==> src/rtl/mx_xfer_sequencer_if.sv <==
// rtl/mx_xfer_sequencer_if.sv - command channel and mxregs load/read bus for mx_xfer_sequencer
//
// Purpose: bundles the transfer-command handshake, the mxregs write port and the
//          status pulses into one interface.
// Modports:
//   master - the sequencer: takes cmd_* and reg_line; drives cmd_ready, load_addr,
//            load_en, data_line, busy, done and cmd_err
//   slave  - the environment, meaning the command source together with mxregs
// Signals:
//   cmd_valid/cmd_ready  command handshake
//   cmd_op               00 MOV, 01 LDI, 10 CLR, 11 SWAP
//   cmd_dst              destination load address (mxregs encoding)
//   cmd_src              source register index
//   cmd_imm              immediate word for LDI
//   reg_line             flattened register contents read back from mxregs
//   load_addr/load_en    mxregs write address and write enable
//   data_line            write word broadcast to every lane
//   busy/done/cmd_err    status outputs

interface mx_xfer_sequencer_if #(
    parameter int WORD_LENGTH = 8,
    parameter int DEPTH       = 16
);
    logic                         cmd_valid;
    logic                         cmd_ready;
    logic [1:0]                   cmd_op;
    logic [7:0]                   cmd_dst;
    logic [3:0]                   cmd_src;
    logic [WORD_LENGTH-1:0]       cmd_imm;
    logic [DEPTH*WORD_LENGTH-1:0] reg_line;
    logic [7:0]                   load_addr;
    logic                         load_en;
    logic [DEPTH*WORD_LENGTH-1:0] data_line;
    logic                         busy;
    logic                         done;
    logic                         cmd_err;

    modport master (
        input  cmd_valid, cmd_op, cmd_dst, cmd_src, cmd_imm, reg_line,
        output cmd_ready, load_addr, load_en, data_line, busy, done, cmd_err
    );

    modport slave (
        output cmd_valid, cmd_op, cmd_dst, cmd_src, cmd_imm, reg_line,
        input  cmd_ready, load_addr, load_en, data_line, busy, done, cmd_err
    );
endinterface

==> src/rtl/mx_xfer_sequencer.sv <==
// rtl/mx_xfer_sequencer.sv - in-order register-transfer sequencer in front of mxregs
//
// Purpose: accepts one MOV/LDI/CLR/SWAP command at a time and performs it through
//          the mxregs load port. Source operands are read from reg_line. Because
//          commands run strictly one after another, a source read can never
//          overtake an earlier write.
// Ports:
//   clk   in   clock; every state update happens on the rising edge
//   rst   in   asynchronous reset, active low
//   bus   mx_xfer_sequencer_if.master; carries the command handshake, the mxregs
//         load port, reg_line, and the busy/done/cmd_err pulses

module mx_xfer_sequencer #(
    parameter int WORD_LENGTH = 8,
    parameter int DEPTH       = 16
) (
    input  logic                   clk,
    input  logic                   rst,
    mx_xfer_sequencer_if.master    bus
);

    localparam logic [1:0] ST_IDLE  = 2'd0;
    localparam logic [1:0] ST_EXEC  = 2'd1;
    localparam logic [1:0] ST_SWAP2 = 2'd2;
    localparam logic [1:0] ST_ERR   = 2'd3;

    localparam logic [1:0] OP_MOV  = 2'b00;
    localparam logic [1:0] OP_LDI  = 2'b01;
    localparam logic [1:0] OP_CLR  = 2'b10;
    localparam logic [1:0] OP_SWAP = 2'b11;

    logic [1:0]             state;
    logic [1:0]             op_q;
    logic [7:0]             dst_q;
    logic [3:0]             src_q;
    logic [WORD_LENGTH-1:0] imm_q;
    logic [WORD_LENGTH-1:0] tmp;

    // The last address and word driven are held, so the bus stays quiet between writes.
    logic [7:0]             addr_hold;
    logic [WORD_LENGTH-1:0] word_hold;

    logic [WORD_LENGTH-1:0] src_word;
    logic [WORD_LENGTH-1:0] dst_word;
    logic [WORD_LENGTH-1:0] exec_word;
    logic [WORD_LENGTH-1:0] out_word;
    logic                   cmd_illegal;
    logic                   dst_out_of_map;
    logic                   dst_not_reg;
    logic                   src_not_reg;
    logic                   accept;

    assign accept = bus.cmd_valid && (state == ST_IDLE);

    // Addresses 0x10/0x11 are composite loads, so they are legal for writes but do not
    // name a single register. SWAP must read its destination back, and it therefore
    // needs a plain index.
    assign dst_out_of_map = bus.cmd_dst > 8'h11;
    assign dst_not_reg    = 32'(bus.cmd_dst) >= DEPTH;
    assign src_not_reg    = 32'(bus.cmd_src) >= DEPTH;
    assign cmd_illegal    = dst_out_of_map
                         || ((bus.cmd_op == OP_SWAP) && dst_not_reg)
                         || (((bus.cmd_op == OP_MOV) || (bus.cmd_op == OP_SWAP)) && src_not_reg);

    // The source and destination words are selected with a mux, not with a variable
    // part-select, so an index wider than needed never reaches the select logic.
    always_comb begin
        src_word = '0;
        dst_word = '0;
        for (int i = 0; i < DEPTH; i++) begin
            if (src_q == 4'(i)) src_word = bus.reg_line[i*WORD_LENGTH +: WORD_LENGTH];
            if (dst_q == 8'(i)) dst_word = bus.reg_line[i*WORD_LENGTH +: WORD_LENGTH];
        end
    end

    // MOV and SWAP sample reg_line live in the EXEC cycle.
    always_comb begin
        exec_word = '0;
        case (op_q)
            OP_MOV:  exec_word = src_word;
            OP_LDI:  exec_word = imm_q;
            OP_CLR:  exec_word = '0;
            OP_SWAP: exec_word = src_word;
            default: exec_word = '0;
        endcase
    end

    always_comb begin
        out_word      = word_hold;
        bus.load_addr = addr_hold;
        bus.load_en   = 1'b0;
        if (state == ST_EXEC) begin
            out_word      = exec_word;
            bus.load_addr = dst_q;
            bus.load_en   = 1'b1;
        end else if (state == ST_SWAP2) begin
            out_word      = tmp;
            bus.load_addr = {4'h0, src_q};
            bus.load_en   = 1'b1;
        end
    end

    assign bus.data_line = {DEPTH{out_word}};
    assign bus.cmd_ready = (state == ST_IDLE);
    assign bus.busy      = (state != ST_IDLE);
    assign bus.done      = ((state == ST_EXEC) && (op_q != OP_SWAP)) || (state == ST_SWAP2);
    assign bus.cmd_err   = (state == ST_ERR);

    always_ff @(posedge clk or negedge rst) begin
        if (!rst) begin
            state     <= ST_IDLE;
            op_q      <= 2'b00;
            dst_q     <= 8'h00;
            src_q     <= 4'h0;
            imm_q     <= '0;
            tmp       <= '0;
            addr_hold <= 8'h00;
            word_hold <= '0;
        end else begin
            case (state)
                ST_IDLE: begin
                    if (accept) begin
                        op_q  <= bus.cmd_op;
                        dst_q <= bus.cmd_dst;
                        src_q <= bus.cmd_src;
                        imm_q <= bus.cmd_imm;
                        state <= cmd_illegal ? ST_ERR : ST_EXEC;
                    end
                end
                ST_EXEC: begin
                    addr_hold <= dst_q;
                    word_hold <= exec_word;
                    if (op_q == OP_SWAP) begin
                        // The destination is captured on the same edge that overwrites it.
                        tmp   <= dst_word;
                        state <= ST_SWAP2;
                    end else begin
                        state <= ST_IDLE;
                    end
                end
                ST_SWAP2: begin
                    addr_hold <= {4'h0, src_q};
                    word_hold <= tmp;
                    state     <= ST_IDLE;
                end
                default: begin
                    state <= ST_IDLE;
                end
            endcase
        end
    end

endmodule

==> src/flat_wrapper.sv <==
// flat-port wrapper written by rule: the top's interface ports become plain ports
module mx_xfer_sequencer_flat 
#(
    parameter int WORD_LENGTH = 8,
    parameter int DEPTH       = 16
)
  (clk, rst, bus_cmd_valid, bus_cmd_op, bus_cmd_dst, bus_cmd_src, bus_cmd_imm, bus_reg_line, bus_cmd_ready, bus_load_addr, bus_load_en, bus_data_line, bus_busy, bus_done, bus_cmd_err);
  mx_xfer_sequencer_if #(.WORD_LENGTH(WORD_LENGTH), .DEPTH(DEPTH)) bus_i ();
  input  logic clk;
  input  logic rst;
  input wire logic [$bits(bus_i.cmd_valid)-1:0] bus_cmd_valid;
  input wire logic [$bits(bus_i.cmd_op)-1:0] bus_cmd_op;
  input wire logic [$bits(bus_i.cmd_dst)-1:0] bus_cmd_dst;
  input wire logic [$bits(bus_i.cmd_src)-1:0] bus_cmd_src;
  input wire logic [$bits(bus_i.cmd_imm)-1:0] bus_cmd_imm;
  input wire logic [$bits(bus_i.reg_line)-1:0] bus_reg_line;
  output wire logic [$bits(bus_i.cmd_ready)-1:0] bus_cmd_ready;
  output wire logic [$bits(bus_i.load_addr)-1:0] bus_load_addr;
  output wire logic [$bits(bus_i.load_en)-1:0] bus_load_en;
  output wire logic [$bits(bus_i.data_line)-1:0] bus_data_line;
  output wire logic [$bits(bus_i.busy)-1:0] bus_busy;
  output wire logic [$bits(bus_i.done)-1:0] bus_done;
  output wire logic [$bits(bus_i.cmd_err)-1:0] bus_cmd_err;
  assign bus_i.cmd_valid = bus_cmd_valid;
  assign bus_i.cmd_op = bus_cmd_op;
  assign bus_i.cmd_dst = bus_cmd_dst;
  assign bus_i.cmd_src = bus_cmd_src;
  assign bus_i.cmd_imm = bus_cmd_imm;
  assign bus_i.reg_line = bus_reg_line;
  assign bus_cmd_ready = bus_i.cmd_ready;
  assign bus_load_addr = bus_i.load_addr;
  assign bus_load_en = bus_i.load_en;
  assign bus_data_line = bus_i.data_line;
  assign bus_busy = bus_i.busy;
  assign bus_done = bus_i.done;
  assign bus_cmd_err = bus_i.cmd_err;
  mx_xfer_sequencer #(.WORD_LENGTH(WORD_LENGTH), .DEPTH(DEPTH)) u_core (.clk(clk), .rst(rst), .bus(bus_i));
endmodule
==> config.mk <==
export PLATFORM = asap7
export DESIGN_NAME = mx_xfer_sequencer_flat
export DESIGN_NICKNAME = d
export VERILOG_FILES = /design/src/rtl/mx_xfer_sequencer_if.sv /design/src/rtl/mx_xfer_sequencer.sv /design/src/flat_wrapper.sv
export SDC_FILE = /design/constraint.sdc
export NUM_CORES = 1
export LEC_CHECK = 0
export ABC_CLOCK_PERIOD_IN_PS = 350
export BUFFER_PORTS_ARGS = -buffer_cell BUFx4_ASAP7_75t_R
export CORE_MARGIN = 2
export CORE_UTILIZATION = 30
export CORNER = TC
export CTS_CLUSTER_DIAMETER = 8
export CTS_CLUSTER_SIZE = 20
export DETAILED_ROUTE_END_ITERATION = 8
export GPL_TIMING_DRIVEN = 0
export PLACE_DENSITY_LB_ADDON = 0.25
export SYNTH_ARGS = -nofsm -noshare
export SYNTH_HDL_FRONTEND = slang
export SYNTH_SLANG_ARGS = --single-unit
==> constraint.sdc <==
# times in ps, capacitances in fF
create_clock -name clk -period 350 [get_ports clk]
set_input_delay 17.5 -clock clk [delete_from_list [all_inputs] [get_ports clk]]
set_output_delay 17.5 -clock clk [all_outputs]
set_load 2 [all_outputs]
==> key figures, run 1 <==
Status
  – Status: complete, but fails checks
  – Violated checks: negative setup slack

Final layout
  – Synthesis-to-layout area growth: 61.6%
  – N_diodes: 0
  – Final net count: 1386
  – Post-Layout Cell Count: 1358
  – Fraction of layout cells with a size suffix above 1: 63.0%
  – Layout fillers: roughly 1600

Placement
  – IO Port Bufs: 293
  – DP Wirelength: roughly 3200 um
  – Routability cong.: 0.606
  – Placed cells: ~1300

Logic synthesis
  – Post-synth ARST share: 100%
  – Mean Syn Cell Area: roughly 0.11 um2
  – Top cells by area, synth: DFFASRHQNx1 (21%), BUFx2 (14%), AO21x1 (13%), OA21x2 (7.8%), AND2x2 (6.7%)
  – Count leader, synth: BUFx2
  – Netlist cell types: 36
  – Top cells by count, synth: BUFx2 (165), AO21x1 (135), AND2x2 (67), OA21x2 (67), DFFASRHQNx1 (48)
  – Post-synthesis sequential area ratio: 20.8%
  – Post-synthesis cell area: between 80 and 90 um2
  – Cells after Synth: a little under 800
  – FF+latch count, synth: 48
  – Warnings, synthesis: 1
  – Largest area contributor in the synthesized netlist: DFFASRHQNx1
  – Top FF cell, synth: DFFASRHQNx1
  – Synth top area share: about a fifth

GRT
  – Vias in the first global route: between 8000 and 9000
  – Grt ovf: 0
  – Gr usage total: a little over a tenth
  – Largest net degree at the start of global routing: 42
  – First-pass GRT wire length: between 5000 and 6000 um

Die
  – Die Area: 444 um2
  – Initial Util: between 30% and 40%
  – Core Footprint: approximately 280 um2
  – FP Rows: 62
  – Die Y-Extent: 21.1 um
  – Width of the die: around 21 um
  – Num ports: roughly 300

STA
  – Final worst-path cycle share: 133%
  – Hold Fails Final Rpt: 0
  – Final min period: 465 ps
  – Slew @ Worst Pin: about 210 ps
  – Clock Skew: 4.80 ps
  – Hold WS: about 3.0 ps
  – Count of pins over their slew limit: 0
  – FMAX: ~2200 MHz
  – Final setup fails: 129
  – RSZ-0062 raised after global routing: true
  – Worst rel slew slack: around a third
  – Setup ws final: -115 ps

Hold path
  – Hold WC Path Type: in2async

Worst setup path
  – Critical R2R Launch: u_core.src_q[1]
  – Crit start category: register
  – Most frequent CP cell: BUFx6f
  – Crit path DAT: around 450 ps
  – CP peak stage delay: ~62 ps
  – Setup crit end: bus_data_line[70]
  – Critical path startpoint: u_core.src_q[1]
  – CP Class: reg2out
  – R2r endpoint: u_core.word_hold[0]
  – Worst path required time: between 300 and 400 ps
  – Worst Reg-to-Reg Cells: 11
  – Reg-to-reg setup timing slack: -3 ps
  – Crit-path cells: BUFx6f, NOR2x2, AND2x4, AO33x2, OR3x1, AO32x1, AO21x2, AO32x2, BUFx3, BUFx6f
  – Worst-path maximum fanout: 8
  – Critical Path Slowest Stage Cell: DFFASRHQNx1
  – Setup crit end kind: primary output

Drt
  – Antenna viol nets, final: 0
  – Routed WL: roughly 4000 um
  – Remaining routing DRC violations: 0
  – M2 WL: 1350 um
  – Post-DR vias/cell: around 7.4
  – Routed M3 length: between 1500 and 2000 um
  – Drt initial violations: between 200 and 250
  – Via count: around 10000
  – Drt pass-1 iters: 4
  – WL/cell: approximately 3.0 um
  – Wire length on M4: 640 um

Clocking
  – Clk sinks: between 40 and 50
  – Worst-path clk slew: between 20 and 30 ps
  – CTS tree: done
  – H-tree depth: 2
  – CTS Buf Count: 5
  – CTS Buffer Depth: 2
  – Worst skew pair latency: 61 ps
  – Root buf cell: BUFx4

Pwr
  – Sw Share: 39.3%
  – P_int: ~2.5 mW
  – Clk pwr share: between 2 and 2.5%
  – Sequential Power Share: 8.2%
  – Psw: 1.64 mW
  – Pleak: between 100 and 150 nW
  – Comb power frac: between 80% and 90%
  – Power per cell area: ~30000 nW/um2
  – Worst vdd ir: about 15 mV

Run
  – Max Cap Viol: 0
[layout by cell type (no fill, tap or decap), drive strengths merged, types with 3 or more instances in the layout]
cell type	instances
OAI21	18
AOI211	3
AO221	27
OR2	5
AO22	9
DFFASRHQN	48
BUF	561
AO32	25
INV	30
AND4	8
OR3	16
OR4	3
AND3	29
AO222	7
AO211	3
AO21	135
OA21	67
OA211	40
AOI21	5
AND2	67
NAND2	37
NOR2	33
TIEHI	48
[worst min-delay path by stage]
stage / end / from
after floorplan: u_core.addr_hold[0] / rst
after global placement: u_core.tmp[4] / rst
after detailed placement: u_core.tmp[4] / rst
after CTS: u_core.dst_q[1] / bus_cmd_dst[1]
after global routing: u_core.op_q[1] / bus_cmd_op[1]
final: u_core.op_q[0] / rst
[critical path, delay by kind of cell, from the launching register on]
kind / cells / cell delay (ps)
compound gates: 4 / 158
buf+inv: 3 / 71
flops: 1 / 62
simple gates: 3 / 88
[state kept, by name (all words and copies together), names as in the netlist]
register	cells
u_core.addr_hold	8
u_core.dst_q	8
u_core.imm_q	8
u_core.tmp	8
u_core.word_hold	8
u_core.src_q	4
u_core.op_q	2
u_core.state	2
[cells by family (layout without fill, tap and decap cells)]
logic type / count (synthesis) / after routing / share of synthesized area, %
compound gates: 343 / 347 / 42.6
xor+xnor: 2 / 2 / 0.366
buf+inv: 201 / 591 / 16.1
flops: 48 / 48 / 20.8
other cells: 1 / 48 / 0.0500
simple gates: 198 / 198 / 20.1
[final cells by class]
type                       instances  area (um2)  area share (%)
multi-input combinational        547        56.8            40.1
timing repair buffer             382        41.6            29.4
sequential                        48        18.2            12.9
buffer                           172        16.9            12.0
tap                              124        3.62            2.56
tie                               48        2.10            1.48
inverter                          29        1.44            1.02
clock buffer                       7       0.787           0.556
clock inverter                     1      0.0729          0.0515
[metal layers]
layer	vias up	GRT usage (%)
M7	-	0
M6	0	0
M5	2	3.89
M4	188	4.87
M3	988	20.4
M2	5233	22.3
M1	3620	-
[metrics by stage]
stage	total power, mW	setup slack, ps	instance area, um2	util, %	setup TNS [ps]
floorplan	2.36	-44.7	91.9	-	-2810
global placement	3.45	-118	125	44.0	-11792
detailed placement	3.46	-120	125	44.0	-11961
CTS	4.14	-109	140	49.3	-13253
global route	4.31	-122	141	49.7	-14690
finish	4.18	-115	141	49.7	-13597
[power groups by stage]
stage / combinational [mW] / clock [mW] / sequential, mW
2_1_floorplan: 2.02 / 0 / 0.338
3_3_place_gp: 3.10 / 0 / 0.353
3_5_place_dp: 3.11 / 0 / 0.354
4_1_cts: 3.70 / 0.0985 / 0.340
5_1_grt: 3.86 / 0.103 / 0.345
6_report: 3.74 / 0.0980 / 0.341
[what timing repair did]
item                                   4_1_cts  5_1_grt
gates cloned                                10        1
resized for setup                          249       10
setup buffers                               29        4
setup endpoints to repair                  135      134
hold buffers                                45        4
pin swaps                                   42       16
endpoints found under the hold margin       71        4
Power figures use the tool's default switching activity.
==> run 2: changes to the inputs <==
--- a/config.mk
+++ b/config.mk
@@ -6,15 +6,16 @@
 export NUM_CORES = 1
 export LEC_CHECK = 0
 export ABC_CLOCK_PERIOD_IN_PS = 350
-export BUFFER_PORTS_ARGS = -buffer_cell BUFx4_ASAP7_75t_R
 export CORE_MARGIN = 2
 export CORE_UTILIZATION = 30
 export CORNER = TC
 export CTS_CLUSTER_DIAMETER = 8
 export CTS_CLUSTER_SIZE = 20
 export DETAILED_ROUTE_END_ITERATION = 8
+export DONT_BUFFER_PORTS = 1
 export GPL_TIMING_DRIVEN = 0
 export PLACE_DENSITY_LB_ADDON = 0.25
+export SETUP_SLACK_MARGIN = 40.0
 export SYNTH_ARGS = -nofsm -noshare
 export SYNTH_HDL_FRONTEND = slang
 export SYNTH_SLANG_ARGS = --single-unit
==> key figures, run 2 (same netlist as run 1, synthesis figures left out) <==
STA
  – Final min period: 466 ps (was 465 ps)
  – Final setup fails: 129 (unchanged)
  – Count of pins over their slew limit: 0 (unchanged)
  – Worst rel slew slack: 22.2% (was 34.9%)
  – Setup ws final: -116 ps (was -115 ps)
  – Slew @ Worst Pin: 249 ps (was 208 ps)
  – Hold Fails Final Rpt: 0 (unchanged)
  – FMAX: 2150 MHz (about the same)
  – Hold WS: 0.318 ps (was 2.97 ps)
  – Clock Skew: 4.42 ps (was 4.80 ps)
  – RSZ-0062 raised after global routing: true (unchanged)
  – Final worst-path cycle share: 133% (about the same)

Run
  – Max Cap Viol: 0 (unchanged)

Status
  – Status: complete, but fails checks (unchanged)
  – Violated checks: negative setup slack (unchanged)

Drt
  – Via count: 9344 (was 10031)
  – Antenna viol nets, final: 0 (unchanged)
  – Routed WL: 4130 um (was 4080 um)
  – Post-DR vias/cell: 8.37 (was 7.39)
  – Drt pass-1 iters: 4 (unchanged)
  – Remaining routing DRC violations: 0 (unchanged)
  – Drt initial violations: 274 (was 223)
  – WL/cell: 3.69 um (was 3.00 um)

Hold path
  – Hold path start: bus_reg_line[70]
  – Hold WC Path Type: in2reg (was in2async)
  – Hold Path Sink: u_core.tmp[6]
  – Worst hold stages: 3

Placement
  – IO Port Bufs: 0 (was 293)
  – Placed cells: 964 (was 1257)
  – Dpl ws: -110 ps (was -120 ps)
  – Routability cong.: 0.607 (was 0.606)
  – DP Wirelength: 3110 um (was 3170 um)

Clocking
  – CTS Buf Count: 5 (unchanged)
  – CTS Buffer Depth: 2 (unchanged)
  – CTS tree: done (unchanged)
  – Clk sinks: 48 (unchanged)
  – Worst-path clk slew: 31 ps (was 29 ps)
  – H-tree depth: 2 (unchanged)
  – Worst skew pair latency: 62 ps (was 61 ps)
  – Root buf cell: BUFx4 (unchanged)

Die
  – Initial Util: 30.7% (unchanged)
  – Die Y-Extent: 21.1 um (unchanged)
  – Core Footprint: 285 um2 (unchanged)
  – Die Area: 444 um2 (unchanged)
  – Width of the die: 21.1 um (unchanged)
  – FP Rows: 62 (unchanged)
  – Num ports: 294 (unchanged)

Worst setup path
  – Worst path required time: 333 ps (about the same)
  – Crit path DAT: 449 ps (was 448 ps)
  – CP peak stage delay: 64 ps (was 62 ps)
  – Critical path startpoint: u_core.src_q[1] (unchanged)
  – Critical R2R Launch: u_core.src_q[1] (unchanged)
  – Most frequent CP cell: BUFx6f (unchanged)
  – Reg-to-reg setup timing slack: -9 ps (was -3 ps)
  – R2r endpoint: u_core.word_hold[1] (was u_core.word_hold[0])
  – CP Class: reg2out (unchanged)
  – Setup crit end kind: primary output (unchanged)
  – Crit start category: register (unchanged)
  – Worst Reg-to-Reg Cells: 11 (unchanged)
  – Worst-path maximum fanout: 9 (was 8)
  – Critical Path Slowest Stage Cell: DFFASRHQNx1 (unchanged)
  – Crit-path cells: BUFx6f, NOR2x2, AND2x4, AO33x2, OR3x1, AO32x1, AO21x2, AO32x2, BUFx6f (was BUFx6f, NOR2x2, AND2x4, AO33x2, OR3x1, AO32x1, AO21x2, AO32x2, BUFx3, BUFx6f)

Final layout
  – Most common cell after layout, fill and taps aside: BUFx3 (was BUFx4)
  – Fin util: 39.9% (was 49.7%)
  – Synthesis-to-layout area growth: 29.8% (was 61.6%)
  – N_diodes: 0 (unchanged)
  – Post-Layout Cell Count: 1117 (was 1358)
  – Commonest non-fill, non-tap cells in the layout: BUFx3 (144), AO21x1 (132), BUFx2 (111) (was BUFx4 (209), AO21x1 (133), BUFx3 (132), BUFx6f (132), BUFx2 (80))
  – Final net count: 1145 (was 1386)
  – Fraction of layout cells with a size suffix above 1: 54.0% (was 63.0%)

GRT
  – Gr usage total: 10.5% (about the same)
  – Grt ovf: 0 (unchanged)
  – First-pass GRT wire length: 5510 um (was 5680 um)
  – Vias in the first global route: 7886 (was 8874)
  – Largest net degree at the start of global routing: 49 (was 42)

Pwr
  – Pleak: 100 nW (was 136 nW)
  – Power per cell area: 28200 nW/um2 (was 29500 nW/um2)
  – Worst vdd ir: 11.1 mV (was 15.2 mV)
run 2: changes by cell type in the layout (fill, tap and decap cells not counted), moves of 3 or more:
cell	change
BUFx2	+31
BUFx12f	+7
AND2x4	+9
AOI21x1	+4
AND2x2	-9
BUFx3	+12
BUFx4	-204
BUFx6f	-100
INVx4	+3
run 2: worst max-delay path by stage:
stage / to / slack [ps] / depth (start not counted)
final: bus_data_line[14] / -116 / 9
after global routing: bus_data_line[86] / -121 / 9
after CTS: bus_data_line[14] / -107 / 9
after detailed placement: bus_data_line[111] / -110 / 9
after global placement: bus_data_line[111] / -107 / 9
after floorplan: bus_data_line[103] / -45 / 8
run 2: layout make-up:
type / instances / area (um2)
well taps: 124 / 3.62
tie cells: 48 / 2.10
fillers: 1544 / 171
clock inverters: 2 / 0.160
flip-flops and latches: 48 / 18.2
multi-input cells: 558 / 59.0
plain buffers: 172 / 17.5
repair buffers: 130 / 11.0
inverters: 29 / 1.47
clock buffers: 6 / 0.714
run 2: metrics by stage:
stage | total power, mW | setup TNS, ps | area, um2
floorplan | 2.36 | -2807 | 91.9
global placement | 2.66 | -9184 | 95.5
detailed placement | 2.67 | -9338 | 95.5
CTS | 3.08 | -12209 | 110
global route | 3.30 | -13524 | 114
finish | 3.20 | -12341 | 114
run 2: power by group:
group	total, mW	switching, mW	internal, mW
clock	0.101	0.0602	0.0406
sequential	0.340	0.0673	0.272
combinational	2.76	1.36	1.40
total	3.20	1.49	1.71
run 2: per-layer routing:
metal | vias up | track usage [%] | wire, um
M7 | - | 0 | 0
M6 | 0 | 0 | 0
M5 | 8 | 5.21 | 378
M4 | 206 | 6.35 | 696
M3 | 944 | 18.4 | 1660
M2 | 5016 | 22.0 | 1390
M1 | 3170 | - | -
run 2: what timing repair did:
item | CTS | global route
pin swaps | 41 | 44
hold buffers | 88 | 2
cloned | 16 | 1
setup buffers | 19 | 19
hold endpoints to repair | 79 | 2
setup endpoints to repair | 154 | 151
resized for setup | 72 | 40
run 2: critical path, delay by kind of cell (launching register included):
family / cells / cell delay, ps
buffers and inverters: 2 / 56
AOI/OAI and AO/OA: 4 / 167
DFF: 1 / 64
and+or+nand+nor: 3 / 92
==> run 3: changes to the inputs <==
--- a/config.mk
+++ b/config.mk
@@ -5,6 +5,7 @@
 export SDC_FILE = /design/constraint.sdc
 export NUM_CORES = 1
 export LEC_CHECK = 0
+export ABC_AREA = 1
 export ABC_CLOCK_PERIOD_IN_PS = 350
 export CORE_MARGIN = 2
 export CORE_UTILIZATION = 30
==> key figures, run 3 <==
Drt
  – Routed WL: 3720 um (was 4130 um)
  – Via count: 8672 (was 9344)
  – Wire length on M4: 463 um (was 696 um)
  – Drt pass-1 iters: 4 (unchanged)
  – WL/cell: 2.99 um (was 3.69 um)
  – Remaining routing DRC violations: 0 (unchanged)
  – Antenna viol nets, final: 0 (unchanged)
  – Routed M3 length: 1520 um (was 1660 um)
  – Post-DR vias/cell: 6.97 (was 8.37)
  – Drt initial violations: 168 (was 274)
  – M2 WL: 1340 um (was 1390 um)

Logic synthesis
  – Netlist cell types: 38 (was 36)
  – Count leader, synth: BUFx2 (unchanged)
  – Synth top area share: 19.1% (was 20.8%)
  – Cells after Synth: 865 (was 793)
  – Post-synthesis sequential area ratio: 19.1% (was 20.8%)
  – Largest area contributor in the synthesized netlist: DFFASRHQNx1 (unchanged)
  – Mean Syn Cell Area: 0.110 um2 (about the same)
  – Top FF cell, synth: DFFASRHQNx1 (unchanged)
  – Top cells by area, synth: DFFASRHQNx1 (19%), BUFx2 (10%), NAND2x1 (7.6%), NOR2x1 (6.9%), AOI21x1 (6.1%) (was DFFASRHQNx1 (21%), BUFx2 (14%), AO21x1 (13%), OA21x2 (7.8%), AND2x2 (6.7%))
  – Post-synthesis cell area: 95.4 um2 (was 87.5 um2)
  – Top cells by count, synth: BUFx2 (137), INVx1 (108), NAND2x1 (83) (was BUFx2 (165), AO21x1 (135), AND2x2 (67), OA21x2 (67), DFFASRHQNx1 (48))
  – FF+latch count, synth: 48 (unchanged)
  – Post-synth ARST share: 100% (unchanged)
  – Warnings, synthesis: 1 (unchanged)

Die
  – Die Area: 477 um2 (was 444 um2)
  – Initial Util: 30.6% (was 30.7%)
  – Width of the die: 21.8 um (was 21.1 um)
  – Num ports: 294 (unchanged)
  – Core Footprint: 312 um2 (was 285 um2)
  – Die Y-Extent: 21.8 um (was 21.1 um)
  – FP Rows: 65 (was 62)

Worst setup path
  – Setup crit end kind: primary output (unchanged)
  – Worst Reg-to-Reg Cells: 16 (was 11)
  – CP Class: reg2out (unchanged)
  – R2r endpoint: u_core.word_hold[2] (was u_core.word_hold[1])
  – Worst-path maximum fanout: 6 (was 9)
  – Reg-to-reg setup timing slack: -29 ps (was -9 ps)
  – Critical R2R Launch: u_core.src_q[2] (was u_core.src_q[1])
  – Critical path startpoint: u_core.src_q[3] (was u_core.src_q[1])
  – Crit path DAT: 451 ps (was 449 ps)
  – Worst path required time: 333 ps (about the same)
  – Crit start category: register (unchanged)

Hold path
  – Worst hold stages: 5 (was 3)
  – Hold Path Sink: u_core.tmp[3] (was u_core.tmp[6])
  – Hold path start: bus_reg_line[83] (was bus_reg_line[70])
  – Hold WC Path Type: in2reg (unchanged)

Final layout
  – N_diodes: 0 (unchanged)
  – Fraction of layout cells with a size suffix above 1: 41.2% (was 54.0%)
  – Synthesis-to-layout area growth: 27.3% (was 29.8%)
  – Fin util: 39.0% (was 39.9%)
  – FF+latch area: 18.2 um2 (unchanged)
  – Area of the multi-input gates: 62.0 um2 (was 59.0 um2)
  – Commonest non-fill, non-tap cells in the layout: BUFx2 (160), BUFx3 (147), INVx1 (99) (was BUFx3 (144), AO21x1 (132), BUFx2 (111))
  – Most common cell after layout, fill and taps aside: BUFx2 (was BUFx3)
  – Layout fillers: 1686 (was 1544)
  – Final net count: 1267 (was 1145)

GRT
  – First-pass GRT wire length: 5260 um (was 5510 um)
  – Gr usage total: 8.99% (was 10.5%)
  – Largest net degree at the start of global routing: 49 (unchanged)
  – Vias in the first global route: 8107 (was 7886)
  – Grt ovf: 0 (unchanged)

STA
  – Setup ws final: -118 ps (was -116 ps)
  – Hold WS: -0.167 ps (was 0.318 ps)
  – Hold Fails Final Rpt: 1 (was 0)
  – RSZ-0062 raised after global routing: true (unchanged)
  – Worst rel slew slack: 21.4% (was 22.2%)
  – Final min period: 468 ps (was 466 ps)
  – Final worst-path cycle share: 134% (was 133%)
  – Final setup fails: 137 (was 129)
  – Count of pins over their slew limit: 0 (unchanged)
  – Clock Skew: 3.67 ps (was 4.42 ps)
  – FMAX: 2140 MHz (was 2150 MHz)
  – Slew @ Worst Pin: 252 ps (was 249 ps)

Clocking
  – CTS tree: done (unchanged)
  – CTS Buffer Depth: 2 (unchanged)
  – CTS Buf Count: 5 (unchanged)
  – Clk sinks: 48 (unchanged)
  – Worst-path clk slew: 29 ps (was 31 ps)
  – H-tree depth: 2 (unchanged)
  – Worst skew pair latency: 60 ps (was 62 ps)
  – Root buf cell: BUFx4 (unchanged)

Pwr
  – Worst vdd ir: 6.97 mV (was 11.1 mV)
  – Sw Share: 51.3% (was 46.5%)
  – Psw: 1.53 mW (was 1.49 mW)
  – Comb power frac: 85.8% (was 86.2%)
  – Sequential Power Share: 11.1% (was 10.6%)
  – Pleak: 105 nW (was 100 nW)
  – Power per cell area: 24500 nW/um2 (was 28200 nW/um2)
  – P_int: 1.45 mW (was 1.71 mW)
  – Clk pwr share: 3.1% (was 3.2%)

Status
  – Status: complete, but fails checks (unchanged)
  – Violated checks: negative hold slack, negative setup slack (was negative setup slack)

Placement
  – Routability cong.: 0.567 (was 0.607)
  – Dpl ws: -91.5 ps (was -110 ps)
  – DP Wirelength: 2860 um (was 3110 um)
  – IO Port Bufs: 0 (unchanged)

Run
  – Max Cap Viol: 0 (unchanged)
run 3: through the flow:
| step | hold slack [ps] | TNS (ps) | power [mW] | cells | area [um2] |
|---|---|---|---|---|---|
| floorplan | -3.66 | -3760 | 2.19 | 912 | 98.4 |
| detailed placement | -0.768 | -9617 | 2.46 | 1042 | 102 |
| finish | -0.167 | -13516 | 2.98 | 1244 | 122 |
| global placement | -0.869 | -9359 | 2.45 | 1042 | 102 |
| global route | 0.0496 | -16016 | 3.12 | 1244 | 122 |
| CTS | 0.0523 | -13817 | 2.95 | 1233 | 120 |
run 3: how the worst max path moves through the flow:
stage	slack (ps)	cells past startpoint	end
2_1_floorplan	-33	12	bus_data_line[101]
3_3_place_gp	-88	15	bus_data_line[92]
3_5_place_dp	-91	15	bus_data_line[92]
4_1_cts	-120	10	bus_data_line[13]
5_1_grt	-135	15	bus_data_line[13]
6_report	-118	15	bus_data_line[116]
run 3: cell families (layout without fill, tap and decap cells):
family                    after synthesis  in the layout  share of synthesized area (%)
AOI/OAI and AO/OA                     244            260                           28.7
and+or+nand+nor                       299            300                           32.8
buffers and inverters                 272            457                           19.2
DFF                                    48             48                           19.1
xor gates and xnor gates                1              1                          0.168
other                                   1             48                         0.0458
run 3: area by class of cell:
cell class	instances	area share, %
clock inverters	1	0.0840
plain buffers	158	12.6
inverters	114	4.51
flip-flops and latches	48	15.0
multi-input cells	561	51.0
well taps	130	3.12
clock buffers	6	0.564
tie cells	48	1.73
repair buffers	178	11.4
run 3: what timing repair did:
item / in CTS / in global routing
setup endpoints to repair: 154 / 154
gates resized for setup: 81 / 35
setup buffers: 26 / 5
hold buffers: 140 / 6
cloned: 18 / 0
endpoints found under the hold margin: 81 / 11
pin swaps: 27 / 26
run 3: power groups by stage:
stage / logic (mW) / clock network (mW) / registers, mW
3_3_place_gp: 2.12 / 0 / 0.333
2_1_floorplan: 1.87 / 0 / 0.327
4_1_cts: 2.52 / 0.0940 / 0.332
3_5_place_dp: 2.13 / 0 / 0.334
6_report: 2.56 / 0.0934 / 0.331
5_1_grt: 2.69 / 0.0986 / 0.335
run 3: critical path, cell delays in order, from the launching register on:
cell         delay [ps]
DFFASRHQNx1          63
BUFx12               30
INVx8                 9
NOR2x2               21
BUFx6f               27
NAND3x1              11
NAND2x1              19
NOR2x1               14
NAND2x1              19
AOI21x1              15
AOI21x1              20
NOR3x1               17
OAI21x1              18
AOI21x1              22
OAI21x1              41
BUFx3                36
run 3: per-layer routing:
layer	GRT usage, %	vias up
M7	0	-
M6	0	0
M5	5.28	2
M4	4.86	193
M3	15.7	604
M2	18.7	4640
M1	-	3233
